## config.mk

```make
export PLATFORM = ihp-sg13g2
export DESIGN_NAME = am_pwm_sequencer_flat
export DESIGN_NICKNAME = d
export VERILOG_FILES = /design/src/rtl/am_pwm_sequencer_pkg.sv /design/src/rtl/am_pwm_sequencer_if.sv /design/src/rtl/am_pwm_sequencer_pwm_timebase.sv /design/src/rtl/am_pwm_sequencer.sv /design/src/flat_wrapper.sv
export SDC_FILE = /design/constraint.sdc
export NUM_CORES = 1
export LEC_CHECK = 0
export BUFFER_PORTS_ARGS = -buffer_cell sg13g2_buf_2
export CORE_MARGIN = 24
export CORE_UTILIZATION = 45
export CTS_CLUSTER_SIZE = 5
export DETAILED_ROUTE_END_ITERATION = 8
export PLACE_DENSITY = 0.69
export RECOVER_POWER = 25
export SLEW_MARGIN = 40
export SYNTH_ARGS = -nofsm -noshare
export SYNTH_HDL_FRONTEND = slang
export SYNTH_SLANG_ARGS = --single-unit
export TNS_END_PERCENT = 10
```

## constraint.sdc

```tcl
create_clock -name clk -period 1.35 [get_ports clk]
set_input_delay 0 -clock clk [delete_from_list [all_inputs] [get_ports clk]]
set_output_delay 0 -clock clk [all_outputs]
set_load 0.005 [all_outputs]
```

## src/rtl/am_pwm_sequencer_pkg.sv

```systemverilog
// Shared constants, state encoding and helpers for the AM PWM
// sequencer, its timebase and the modulator that follows it.
package am_pwm_sequencer_pkg;

    localparam int AM_PWM_STEPS         = 8;
    localparam int AM_CLKS_IN_PWM_STEPS = 2;

    typedef enum logic [1:0] {
        IDLE  = 2'd0,
        PRIME = 2'd1,
        RUN   = 2'd2
    } state_e;

    // Counter width for a 0..n-1 range, never narrower than one bit.
    function automatic int cnt_w(input int n);
        return (n > 1) ? $clog2(n) : 1;
    endfunction

endpackage

```

## src/rtl/am_pwm_sequencer_if.sv

```systemverilog
// Valid/ready sample stream from the FIFO/DSP into the sequencer.
interface am_pwm_sequencer_if #(
    parameter int SAMPLE_W = 8
) ();

    logic [SAMPLE_W-1:0] s_data;
    logic                s_valid;
    logic                s_ready;

    modport master (output s_data, output s_valid, input s_ready);
    modport slave  (input s_data, input s_valid, output s_ready);

endinterface

```

## src/rtl/am_pwm_sequencer_pwm_timebase.sv

```systemverilog
// Nested clk/step/period counters flagging PWM period and sample
// boundaries; held at zero while clr is high.
module pwm_timebase
    import am_pwm_sequencer_pkg::*;
#(
    parameter int STEPS   = AM_PWM_STEPS,
    parameter int CLKS    = AM_CLKS_IN_PWM_STEPS,
    parameter int PERIODS = 16
) (
    input  logic clk,
    input  logic rst,
    input  logic clr,
    output logic period_end,
    output logic sample_end
);

    localparam int CW = cnt_w(CLKS);
    localparam int SW = cnt_w(STEPS);
    localparam int PW = cnt_w(PERIODS);

    logic [CW-1:0] clk_q, clk_d;
    logic [SW-1:0] step_q, step_d;
    logic [PW-1:0] per_q, per_d;
    logic          last_clk, last_step, last_per;

    assign last_clk   = (clk_q == CW'(CLKS - 1));
    assign last_step  = (step_q == SW'(STEPS - 1));
    assign last_per   = (per_q == PW'(PERIODS - 1));
    assign period_end = last_clk & last_step;
    assign sample_end = period_end & last_per;

    always_comb begin
        clk_d  = last_clk ? '0 : clk_q + CW'(1);
        step_d = step_q;
        per_d  = per_q;
        if (last_clk)
            step_d = last_step ? '0 : step_q + SW'(1);
        if (period_end)
            per_d = last_per ? '0 : per_q + PW'(1);
        if (clr) begin
            clk_d  = '0;
            step_d = '0;
            per_d  = '0;
        end
    end

    always_ff @(posedge clk or posedge rst) begin
        if (rst) begin
            clk_q  <= '0;
            step_q <= '0;
            per_q  <= '0;
        end else begin
            clk_q  <= clk_d;
            step_q <= step_d;
            per_q  <= per_d;
        end
    end

endmodule

```

## src/rtl/am_pwm_sequencer.sv

```systemverilog
// Turns a stream of AM samples into glitch-free duty updates aligned
// to PWM period boundaries, with sync strobe and underrun flag.
module am_pwm_sequencer
    import am_pwm_sequencer_pkg::*;
#(
    parameter int PWM_STEPS          = AM_PWM_STEPS,
    parameter int CLKS_IN_PWM_STEPS  = AM_CLKS_IN_PWM_STEPS,
    parameter int PERIODS_PER_SAMPLE = 16,
    parameter int SAMPLE_W           = 8,
    parameter int DUTY_W             = 8
) (
    input  logic                clk,
    input  logic                rst,
    input  logic                enable,
    am_pwm_sequencer_if.slave   s,
    output logic [DUTY_W-1:0]   duty,
    output logic                duty_load,
    output logic                period_start,
    output logic                underrun,
    input  logic                underrun_clr,
    output logic                busy
);

    state_e              state_q, state_d;
    logic [DUTY_W-1:0]   duty_q, duty_d;
    logic                load_q, load_d;
    logic                ps_q, ps_d;
    logic                ur_q, ur_d;
    logic [SAMPLE_W-1:0] nxt_q, nxt_d;
    logic                full_q, full_d;
    logic                period_end, sample_end;
    logic                ready, accept;

    function automatic logic [DUTY_W-1:0] clamp(input logic [SAMPLE_W-1:0] x);
        if (int'(x) > PWM_STEPS)
            return DUTY_W'(PWM_STEPS);
        return DUTY_W'(x);
    endfunction

    pwm_timebase #(
        .STEPS   (PWM_STEPS),
        .CLKS    (CLKS_IN_PWM_STEPS),
        .PERIODS (PERIODS_PER_SAMPLE)
    ) u_tb (
        .clk        (clk),
        .rst        (rst),
        .clr        (state_q != RUN),
        .period_end (period_end),
        .sample_end (sample_end)
    );

    assign ready        = (state_q != IDLE) & ~full_q;
    assign accept       = s.s_valid & ready;
    assign s.s_ready    = ready;
    assign duty         = duty_q;
    assign duty_load    = load_q;
    assign period_start = ps_q;
    assign underrun     = ur_q;
    assign busy         = (state_q != IDLE);

    always_comb begin
        state_d = state_q;
        duty_d  = duty_q;
        load_d  = 1'b0;
        ps_d    = 1'b0;
        ur_d    = underrun_clr ? 1'b0 : ur_q;
        nxt_d   = nxt_q;
        full_d  = full_q;
        if (accept) begin
            nxt_d  = s.s_data;
            full_d = 1'b1;
        end
        unique case (state_q)
            IDLE: begin
                duty_d = '0;
                if (enable)
                    state_d = PRIME;
            end
            PRIME: begin
                if (full_q) begin
                    full_d = 1'b0;
                    if (!enable) begin
                        state_d = IDLE;
                    end else begin
                        state_d = RUN;
                        duty_d  = clamp(nxt_q);
                        load_d  = 1'b1;
                        ps_d    = 1'b1;
                    end
                end
            end
            RUN: begin
                ps_d = period_end;
                if (sample_end) begin
                    // Stopping drops the carrier: no sync strobe, and a
                    // sample landing on this edge is discarded too.
                    if (!enable) begin
                        state_d = IDLE;
                        duty_d  = '0;
                        load_d  = 1'b1;
                        ps_d    = 1'b0;
                        full_d  = 1'b0;
                    end else if (full_q) begin
                        duty_d = clamp(nxt_q);
                        load_d = 1'b1;
                        full_d = 1'b0;
                    end else begin
                        ur_d = 1'b1;
                    end
                end
            end
            default: state_d = IDLE;
        endcase
    end

    always_ff @(posedge clk or posedge rst) begin
        if (rst) begin
            state_q <= IDLE;
            duty_q  <= '0;
            load_q  <= 1'b0;
            ps_q    <= 1'b0;
            ur_q    <= 1'b0;
            nxt_q   <= '0;
            full_q  <= 1'b0;
        end else begin
            state_q <= state_d;
            duty_q  <= duty_d;
            load_q  <= load_d;
            ps_q    <= ps_d;
            ur_q    <= ur_d;
            nxt_q   <= nxt_d;
            full_q  <= full_d;
        end
    end

endmodule

```

## src/flat_wrapper.sv

```systemverilog
// flat-port wrapper written by rule: the top's interface ports become plain ports
module am_pwm_sequencer_flat import am_pwm_sequencer_pkg::*;
#(
    parameter int PWM_STEPS          = AM_PWM_STEPS,
    parameter int CLKS_IN_PWM_STEPS  = AM_CLKS_IN_PWM_STEPS,
    parameter int PERIODS_PER_SAMPLE = 16,
    parameter int SAMPLE_W           = 8,
    parameter int DUTY_W             = 8
)
  (clk, rst, enable, duty, duty_load, period_start, underrun, underrun_clr, busy, s_s_data, s_s_valid, s_s_ready);
  am_pwm_sequencer_if #(.SAMPLE_W(SAMPLE_W)) s_i ();
  input  logic clk;
  input  logic rst;
  input  logic enable;
  output logic [DUTY_W-1:0] duty;
  output logic duty_load;
  output logic period_start;
  output logic underrun;
  input  logic underrun_clr;
  output logic busy;
  input wire logic [$bits(s_i.s_data)-1:0] s_s_data;
  input wire logic [$bits(s_i.s_valid)-1:0] s_s_valid;
  output wire logic [$bits(s_i.s_ready)-1:0] s_s_ready;
  assign s_i.s_data = s_s_data;
  assign s_i.s_valid = s_s_valid;
  assign s_s_ready = s_i.s_ready;
  am_pwm_sequencer #(.PWM_STEPS(PWM_STEPS), .CLKS_IN_PWM_STEPS(CLKS_IN_PWM_STEPS), .PERIODS_PER_SAMPLE(PERIODS_PER_SAMPLE), .SAMPLE_W(SAMPLE_W), .DUTY_W(DUTY_W)) u_core (.clk(clk), .rst(rst), .enable(enable), .s(s_i), .duty(duty), .duty_load(duty_load), .period_start(period_start), .underrun(underrun), .underrun_clr(underrun_clr), .busy(busy));
endmodule
```

==> results of run 1 <==
-- through the flow --
stage	power [µW]	hold slack [ns]	setup slack (ns)	std cells
floorplan	1850	0.125	0.417	117
global placement	1980	0.189	0.327	137
detailed placement	2000	0.189	0.308	137
CTS	2310	0.0156	0.288	153
global route	2410	0.0354	0.193	153
finish	2280	0.0201	0.294	153
-- sequential cells by signal, summed over array words and instances, names as in the netlist --
name / count
u_core.duty: 4
u_core.u_tb.clk_q: 1
u_core.state_q: 2
u_core.duty_load: 1
u_core.period_start: 1
u_core.u_tb.step_q: 3
u_core.u_tb.per_q: 4
u_core.underrun: 1
u_core.nxt_q: 8
u_core.full_q: 1
-- cell families (layout without fill, tap and decap cells) --
logic type,Yosys count,after routing
AND/OR/NAND/NOR,45,45
other,1,4
flip-flops,26,26
buffers and inverters,11,47
AO/OA/AOI/OAI,12,12
multiplexers,12,12
XOR/XNOR,7,7
-- what timing repair did --
| action | in CTS | in global routing |
|---|---|---|
| resized for setup | 0 | 0 |
| hold buffers | 9 | 0 |
| hold endpoints to repair | 9 | 0 |
-- cell usage after synthesis, types with 2 or more instances --
library cell   n
dfrbpq_1      26
nor2b_1        4
a21oi_1        3
nand4_1        3
mux2_1        12
nor2_1        11
nand2b_1       4
buf_4          2
buf_1          5
nand3_1        3
nand2_1        6
and2_1         5
xor2_1         5
a22oi_1        2
buf_2          2
xnor2_1        2
o21ai_1        6
inv_1          2
-- cell type report --
class | instances | area, µm² | area share, %
Clock buffer | 5 | 72.6 | 2.74
Clock inverter | 2 | 10.9 | 0.411
Inverter | 2 | 10.9 | 0.411
Multi-Input combinational cell | 76 | 858 | 32.4
Sequential cell | 26 | 1270 | 48.0
Tie cell | 4 | 29.0 | 1.10
Timing Repair Buffer | 38 | 396 | 14.9
-- power by group --
part / switching [µW] / total [µW] / internal (µW)
sequential: 91.8 / 1430 / 1340
combinational: 232 / 553 / 321
clock: 156 / 298 / 141
-- worst min-delay path by stage --
stage                                      to  cells past startpoint    startpoint
final                         u_core.underrun                      3        enable
after global routing      u_core.period_start                      3        enable
after CTS                     u_core.underrun                      3        enable
after detailed placement      u_core.nxt_q[4]                      2   s_s_data[4]
after global placement        u_core.nxt_q[4]                      2   s_s_data[4]
after floorplan               u_core.underrun                      2  underrun_clr
-- layer usage --
metal | wire length (µm) | share of wire [%] | up-vias | GRT usage, %
Metal4 | 10 | 0.29 | 0 | 0
Metal5 | 0 | 0 | - | 0
Metal2 | 1740 | 51 | 371 | 8.65
Metal1 | - | - | 481 | -
Metal3 | 1670 | 49 | 6 | 6.40
-- worst register-to-register path, stage by stage (launching register included) --
cell and delay [ns]:
dfrbpq_1 0.24, buf_1 0.13, nand3b_1 0.12, a221oi_1 0.23
and2_1 0.14, mux2_1 0.09
==> out/metrics.yaml, run 1 <==
outcome: "completed"
cp.arrival_ns: 1.14
syn_area_um2: 2230
cp-startpoint: "u_core.state_q[1]"
yosys.area_share.xor_xnor_pct: 4.55
layout_commonest_cell: "dfrbpq_1"
skew_ns: 0.00271
p_leak_uw: 0.131
r2r_start: "u_core.state_q[1]"
numCtsBuffers: 5
synth-compound-area-share_pct: 5.28
r2r-end: "u_core.duty[1]"
min_period_over_period_pct: 78.2
tightest_slew_ns: 0.245
vias: 858
route.detailed.drc: 0
vias_per_cell: 5.61
yosysWarnings: 1
path_buf_inv: 1
post_dp_cell_area_um2: 2420
crit_family: "simple AND/OR/NAND/NOR gates"
wire_per_inst_um: 22.3
htree_levels: 2
drt_first_pass_iters: 4
rows: 17
worst_path_largest_cell_delay_ns: 0.24
slew_viol_final: 0
rsz0062_at_grt: "no"
synthTopCellsByArea: "dfrbpq_1 (57%), mux2_1 (9.7%), nor2_1 (3.6%)"
fmax_ghz: 0.947
post-dp-hpwl_mm: 2.70
path_depth: 5
cp-start-kind: "register"
worstRegToRegCells: 5
numPortBuffers: 21
critPathSlowestCell: "dfrbpq_1"
antenna_left: 0
io_pins: 26
worst_hold_path_type: "in2reg"
avgSynthCellArea_um2: 19.6
drv_fanout: 0
maxSlewHeadroom_pct: 90.2
crit_chain: "buf_1 -> nand3b_1 -> a221oi_1 -> and2_1 -> mux2_1"
clockBufferDepth: 2
drt-total-wl_mm: 3.42
yosysUniqueCellTypes: 29
yosysSeqAreaShare_pct: 57.0
grt_usage_pct: 3.70
cts_tree: "built"
fillers: 234
cp_data_required_time_ns: 1.43
r2r_setup_slack_ns: 0.29
setup.worst_path.end: "u_core.duty[1]"
synth.area.mux_share_pct: 9.75
final_cell_mix: "dfrbpq_1 (26), buf_2 (21), mux2_1 (12)"
hold_viol_final: 0
dieArea_um2: 14000
clk_pin_slew_ns: 0.04
vdd_drop_max_v: 0.00442
layout.nets: 166
synth_comb_area_leader: "simple AND/OR/NAND/NOR gates"
cp_max_fo: 6
area_growth_pct: 18.7
p_per_area_nw_per_um2: 861
cts_setup_buffers: 0
period_needed_ns: 1.06
synth_top_flop_cell: "dfrbpq_1"
utilization_pct: 58.9
grt.overflow.total: 0
end_kind: "register"
grt_pass1_vias: 936
setup_viol: 0
synth-seq-cells: 26
netlist_instances: 114
start_util_pct: 49.6
root_buffer: "buf_4"
yosysTopAreaCellShare_pct: 57.0
drive_gt1_share_pct: 19.0
grt_max_degree: 9
cap_violations: 0
core_area_um2: 4500
synthSimpleGateAreaFrac_pct: 18.8
antenna_found_initial: 0
die_h_um: 118
tap_cells: 0
drt_iter0_markers: 42
finalSetupTns_ns: 0
yosys.area.top_type: "dfrbpq_1"
die_w_um: 118
clock-sinks: 26
clk_latency_ns: 0.20
worstSetupPathType: "reg2reg"
routabilityCongestion: 0.525
grt_pass1_wl_mm: 5.69
num_antenna_cells: 0
final_cell_area_um2: 2650
Power figures use the tool's default switching activity.
==> run 2, diff against run 1 <==
Clock period 1.35 ns to 1.1 ns, I/O delays scaled along.
==> out/metrics.yaml, run 2 (same netlist as run 1, synthesis figures left out) <==
clk_latency_ns: 0.19  # about the same
outcome: "completed"
clock-sinks: 26  # unchanged
die_w_um: 118  # unchanged
setup_ws_ns: 0.0948  # -0.200 ns
final_cell_area_um2: 2660  # +0.27%
largest_register_ffs: 8  # unchanged
post-dp-hpwl_mm: 2.76  # +2.2%
cp_max_fo: 4  # -2
tightest_slew_ns: 0.230  # -0.0151 ns
rows: 17  # unchanged
cp.arrival_ns: 1.08  # -0.06 ns
cp_data_required_time_ns: 1.18  # -0.25 ns
drt-total-wl_mm: 3.47  # +1.6%
grt.overflow.total: 0  # unchanged
vias_per_cell: 5.60  # -0.14%
final_cell_mix: "dfrbpq_1 (26), buf_2 (22), mux2_1 (12)"
fmax_ghz: 0.995  # +5.0%
largest_register: "u_core.nxt_q"
rsz0062_at_grt: "no"
cap_violations: 0  # unchanged
hold_viol_final: 0  # unchanged
grt_max_degree: 9  # unchanged
r2r_start: "u_core.u_tb.per_q[1]"
worstSetupPathType: "reg2reg"
p_per_area_nw_per_um2: 1050  # +22%
antenna_left: 0  # unchanged
drive_gt1_share_pct: 19.4  # +0.40 points
p_leak_uw: 0.131  # about the same
tap_cells: 0  # unchanged
die_h_um: 118  # unchanged
post_dp_cell_area_um2: 2430  # +0.30%
numCtsBuffers: 5  # unchanged
worst_hold_path_type: "in2reg"
critPathSlowestCell: "nand4_1"
wire_per_inst_um: 22.4  # +0.30%
drt_iter0_markers: 42  # unchanged
grt_pass1_vias: 930  # -0.64%
period_needed_ns: 1.01  # -0.0503 ns
layout_commonest_cell: "dfrbpq_1"
min_period_over_period_pct: 91.4  # +13 points
layout.nets: 168  # +1.2%
vias: 868  # +1.2%
num_antenna_cells: 0  # unchanged
end_kind: "register"
path_depth: 4  # -1
path_buf_inv: 0  # -1
utilization_pct: 59.0  # +0.16 points
setup_viol: 0  # unchanged
start_util_pct: 49.6  # unchanged
route.detailed.drc: 0  # unchanged
worstRegToRegCells: 4  # -1
numPortBuffers: 21  # unchanged
maxSlewHeadroom_pct: 90.8  # +0.60 points
grt_usage_pct: 3.66  # -0.044 points
core_area_um2: 4500  # unchanged
antenna_found_initial: 0  # unchanged
io_pins: 26  # unchanged
pre_cts_ws_ns: 0.0617  # -0.247 ns
crit_family: "simple AND/OR/NAND/NOR gates"
setup.worst_path.end: "u_core.duty[1]"
root_buffer: "buf_4"
worst_path_largest_cell_delay_ns: 0.23  # about the same
cp-start-kind: "register"
dieArea_um2: 14000  # unchanged
cp-startpoint: "u_core.u_tb.per_q[1]"
clockBufferDepth: 2  # unchanged
r2r_setup_slack_ns: 0.09  # -0.20 ns
r2r-end: "u_core.duty[1]"
skew_ns: 0.00228  # -0.000424 ns
cts_tree: "built"
drv_fanout: 0  # unchanged
p_total_uw: 2800  # +23%
vdd_drop_max_v: 0.0121  # +170%
drt_first_pass_iters: 4  # unchanged
cts_resized: 0  # unchanged
crit_chain: "nand4_1 -> nor4_2 -> nor2_2 -> mux2_1"
routabilityCongestion: 0.526  # +0.29%
htree_levels: 2  # unchanged
finalSetupTns_ns: 0  # unchanged
clk_pin_slew_ns: 0.05  # about the same
grt_pass1_wl_mm: 5.70  # +0.25%
area_growth_pct: 19.0
slew_viol_final: 0  # unchanged
## run 2: stage by stage
stage                     hold slack, ns  instances
after floorplan                    0.125        117
after global placement             0.188        138
after detailed placement           0.189        138
after CTS                        0.00128        153
after global routing             0.00199        155
final                            0.00734        155
## run 2: what timing repair did
action,CTS,global route
hold buffers,8,0
endpoints found under the hold margin,8,0
setup endpoints to repair,0,5
setup buffers,0,2
## run 2: worst min path at each step
stage                      start               to  slack (ns)  cells after the start
floorplan           underrun_clr  u_core.underrun        0.12                      2
finish              underrun_clr  u_core.underrun       0.007                      3
detailed placement   s_s_data[4]  u_core.nxt_q[4]        0.19                      2
global placement     s_s_data[4]  u_core.nxt_q[4]        0.19                      2
global route        underrun_clr  u_core.underrun       0.002                      3
CTS                 underrun_clr  u_core.underrun       0.001                      3
## run 2: per-layer routing
metal   GRT usage [%]  wire, µm
Metal3           6.43      1650
Metal5              0         0
Metal4         0.0334       105
Metal2           8.38      1710
## run 2: report_power, final
group / switching, µW / internal (µW) / total (µW)
Combinational: 275 / 395 / 670
Clock: 194 / 173 / 368
Sequential: 119 / 1640 / 1760
Total: 589 / 2210 / 2800
## run 2: worst register-to-register path: cells and delay by family, from the launching register on
family	cells	stage delay, ns
AND/OR/NAND/NOR	3	0.52
flip-flops	1	0.22
multiplexers	1	0.15
## run 2: final cells by class
type	count	area, µm²
inverter	2	10.9
clock inverter	2	10.9
multi-input combinational	76	858
timing repair buffer	40	403
sequential	26	1270
fill	233	1850
clock buffer	5	72.6
tie	4	29.0
==> run 3, diff against run 2 <==
--- a/config.mk
+++ b/config.mk
@@ -7,4 +7,5 @@
 export LEC_CHECK = 0
 export BUFFER_PORTS_ARGS = -buffer_cell sg13g2_buf_2
+export CORE_ASPECT_RATIO = 1.2
 export CORE_MARGIN = 24
 export CORE_UTILIZATION = 45
==> constraint.sdc (replaced) <==
create_clock -name clk -period 1.1 [get_ports clk]
set_input_delay 0.055 -clock clk [delete_from_list [all_inputs] [get_ports clk]]
set_output_delay 0.055 -clock clk [all_outputs]
set_load 0.005 [all_outputs]
==> out/metrics.yaml, run 3 (same netlist as run 1, synthesis figures left out) <==
die_w_um: 112  # -5.2%
wl_metal3_mm: 1.56  # -5.6%
p_leak_uw: 0.140  # +7.0%
drt-total-wl_mm: 3.59  # +3.4%
vias: 873  # +0.58%
min_period_over_period_pct: 92.3  # +0.88 points
dieArea_um2: 14100  # +0.20%
holdWs_ns: 0.0502  # +0.0428 ns
numPortBuffers: 21  # unchanged
vdd_drop_max_v: 0.00795  # -34%
skew_ns: 0.00137  # -0.000909 ns
vias_per_cell: 5.90  # +5.3%
cap_violations: 0  # unchanged
outcome: "completed"
final_cell_mix: "dfrbpq_1 (26), buf_2 (21), mux2_1 (12), buf_1 (12), nor2_1 (11)"
worst_hold_path_type: "in2reg"
hold_viol_final: 0  # unchanged
area_growth_pct: 13.4
post_dp_cell_area_um2: 2450  # +0.90%
largest_register_ffs: 8  # unchanged
p_per_area_nw_per_um2: 1110  # +4.9%
period_needed_ns: 1.01  # +0.00971 ns
routabilityCongestion: 0.520  # -1.2%
clk_latency_ns: 0.19  # about the same
cts_setup_buffers: 0  # unchanged
io_pins: 26  # unchanged
antenna_found_initial: 0  # unchanged
tightest_slew_ns: 0.234  # +0.00329 ns
start_util_pct: 48.7  # -0.88 points
cp-start-kind: "register"
grt_max_degree: 9  # unchanged
tap_cells: 0  # unchanged
setup_viol: 0  # unchanged
post-dp-hpwl_mm: 2.92  # +5.7%
cts_resized: 0  # unchanged
layout.nets: 161  # -4.2%
regArea_um2: 1270  # unchanged
drive_gt1_share_pct: 19.6  # +0.24 points
grt.overflow.total: 0  # unchanged
clockBufferDepth: 2  # unchanged
cp_max_fo: 5  # +1
antenna_left: 0  # unchanged
grt_pass1_vias: 888  # -4.5%
num_antenna_cells: 0  # unchanged
cp_data_required_time_ns: 1.17  # about the same
grt_pass1_wl_mm: 5.68  # -0.39%
htree_levels: 2  # unchanged
maxSlewHeadroom_pct: 90.7  # -0.13 points
finalSetupTns_ns: 0  # unchanged
root_buffer: "buf_4"
dr_wl_metal4_um: 51  # -51%
rsz0062_at_grt: "no"
final_cell_area_um2: 2530  # -4.7%
cts_hold_buffers: 0  # -8
cp.arrival_ns: 1.09  # about the same
wire_per_inst_um: 24.3  # +8.3%
largest_register: "u_core.nxt_q"
core_area_um2: 4580  # +1.8%
numCtsBuffers: 5  # unchanged
fillers: 254  # +9.0%
slew_viol_final: 0  # unchanged
drt_first_pass_iters: 4  # unchanged
cts_tree: "built"
fmax_ghz: 0.985  # -0.96%
wl_metal2_mm: 1.98  # +16%
end_kind: "register"
multi_input_area_um2: 858  # unchanged
drv_fanout: 0  # unchanged
clk_pin_slew_ns: 0.04  # about the same
grt_usage_pct: 3.79  # +0.13 points
die_h_um: 125  # +5.7%
worstSetupPathType: "reg2reg"
layout_commonest_cell: "dfrbpq_1"
drt_iter0_markers: 42  # unchanged
rows: 19  # +2
route.detailed.drc: 0  # unchanged
clock-sinks: 26  # unchanged
-- run 3: cell count changes in the layout (fill, tap and decap cells not counted) --
cell and change:
buf_2 -1, buf_1 +2, dlygate4sd3_1 -8
-- run 3: cell type report --
class	instances	share of cell area, %
tie cells	4	1.15
multi-input cells	76	33.9
flip-flops and latches	26	50.3
inverters	2	0.430
clock inverters	2	0.430
clock buffers	5	2.87
repair buffers	33	11.0
-- run 3: worst max-delay path, cell delays in order, from the launching register on --
cell      delay (ns)
dfrbpq_1        0.19
buf_1           0.13
and4_1          0.24
nand4_1         0.16
xor2_1          0.12
nor2_1          0.06
-- run 3: path summary, 6_finish.rpt --
kind	start	to	slack, ns	depth (start not counted)
min in group asynchronous	rst	u_core.u_tb.step_q[0]	0.19	2
min reg2reg	u_core.duty[3]	u_core.duty[3]	0.32	1
max	u_core.u_tb.clk_q	u_core.u_tb.per_q[3]	0.09	5
max reg2reg	u_core.u_tb.clk_q	u_core.u_tb.per_q[3]	0.09	5
max in group asynchronous	rst	u_core.u_tb.per_q[3]	0.65	3
min	s_s_data[3]	u_core.nxt_q[3]	0.05	2
-- run 3: through the flow --
step	worst slack (ns)	util (%)	power [µW]	std cells
after CTS	0.0835	55.2	2830	148
after detailed placement	0.102	53.4	2470	141
final	0.0851	55.2	2800	148
after floorplan	0.167	-	2270	117
after global routing	0.0387	55.2	2950	148
after global placement	0.140	53.4	2440	141
-- run 3: routing by layer --
metal	up-vias	GRT usage, %	part of all wire (%)
Metal1	471	-	-
Metal2	392	9.46	55
Metal3	10	6.06	43
Metal4	0	0	1.4
Metal5	-	0	0
-- run 3: power by group --
part           switching (µW)  total (µW)  internal (µW)
clock network             188         361            173
logic                     287         671            384
registers                 123        1770           1650
total                     597        2800           2200
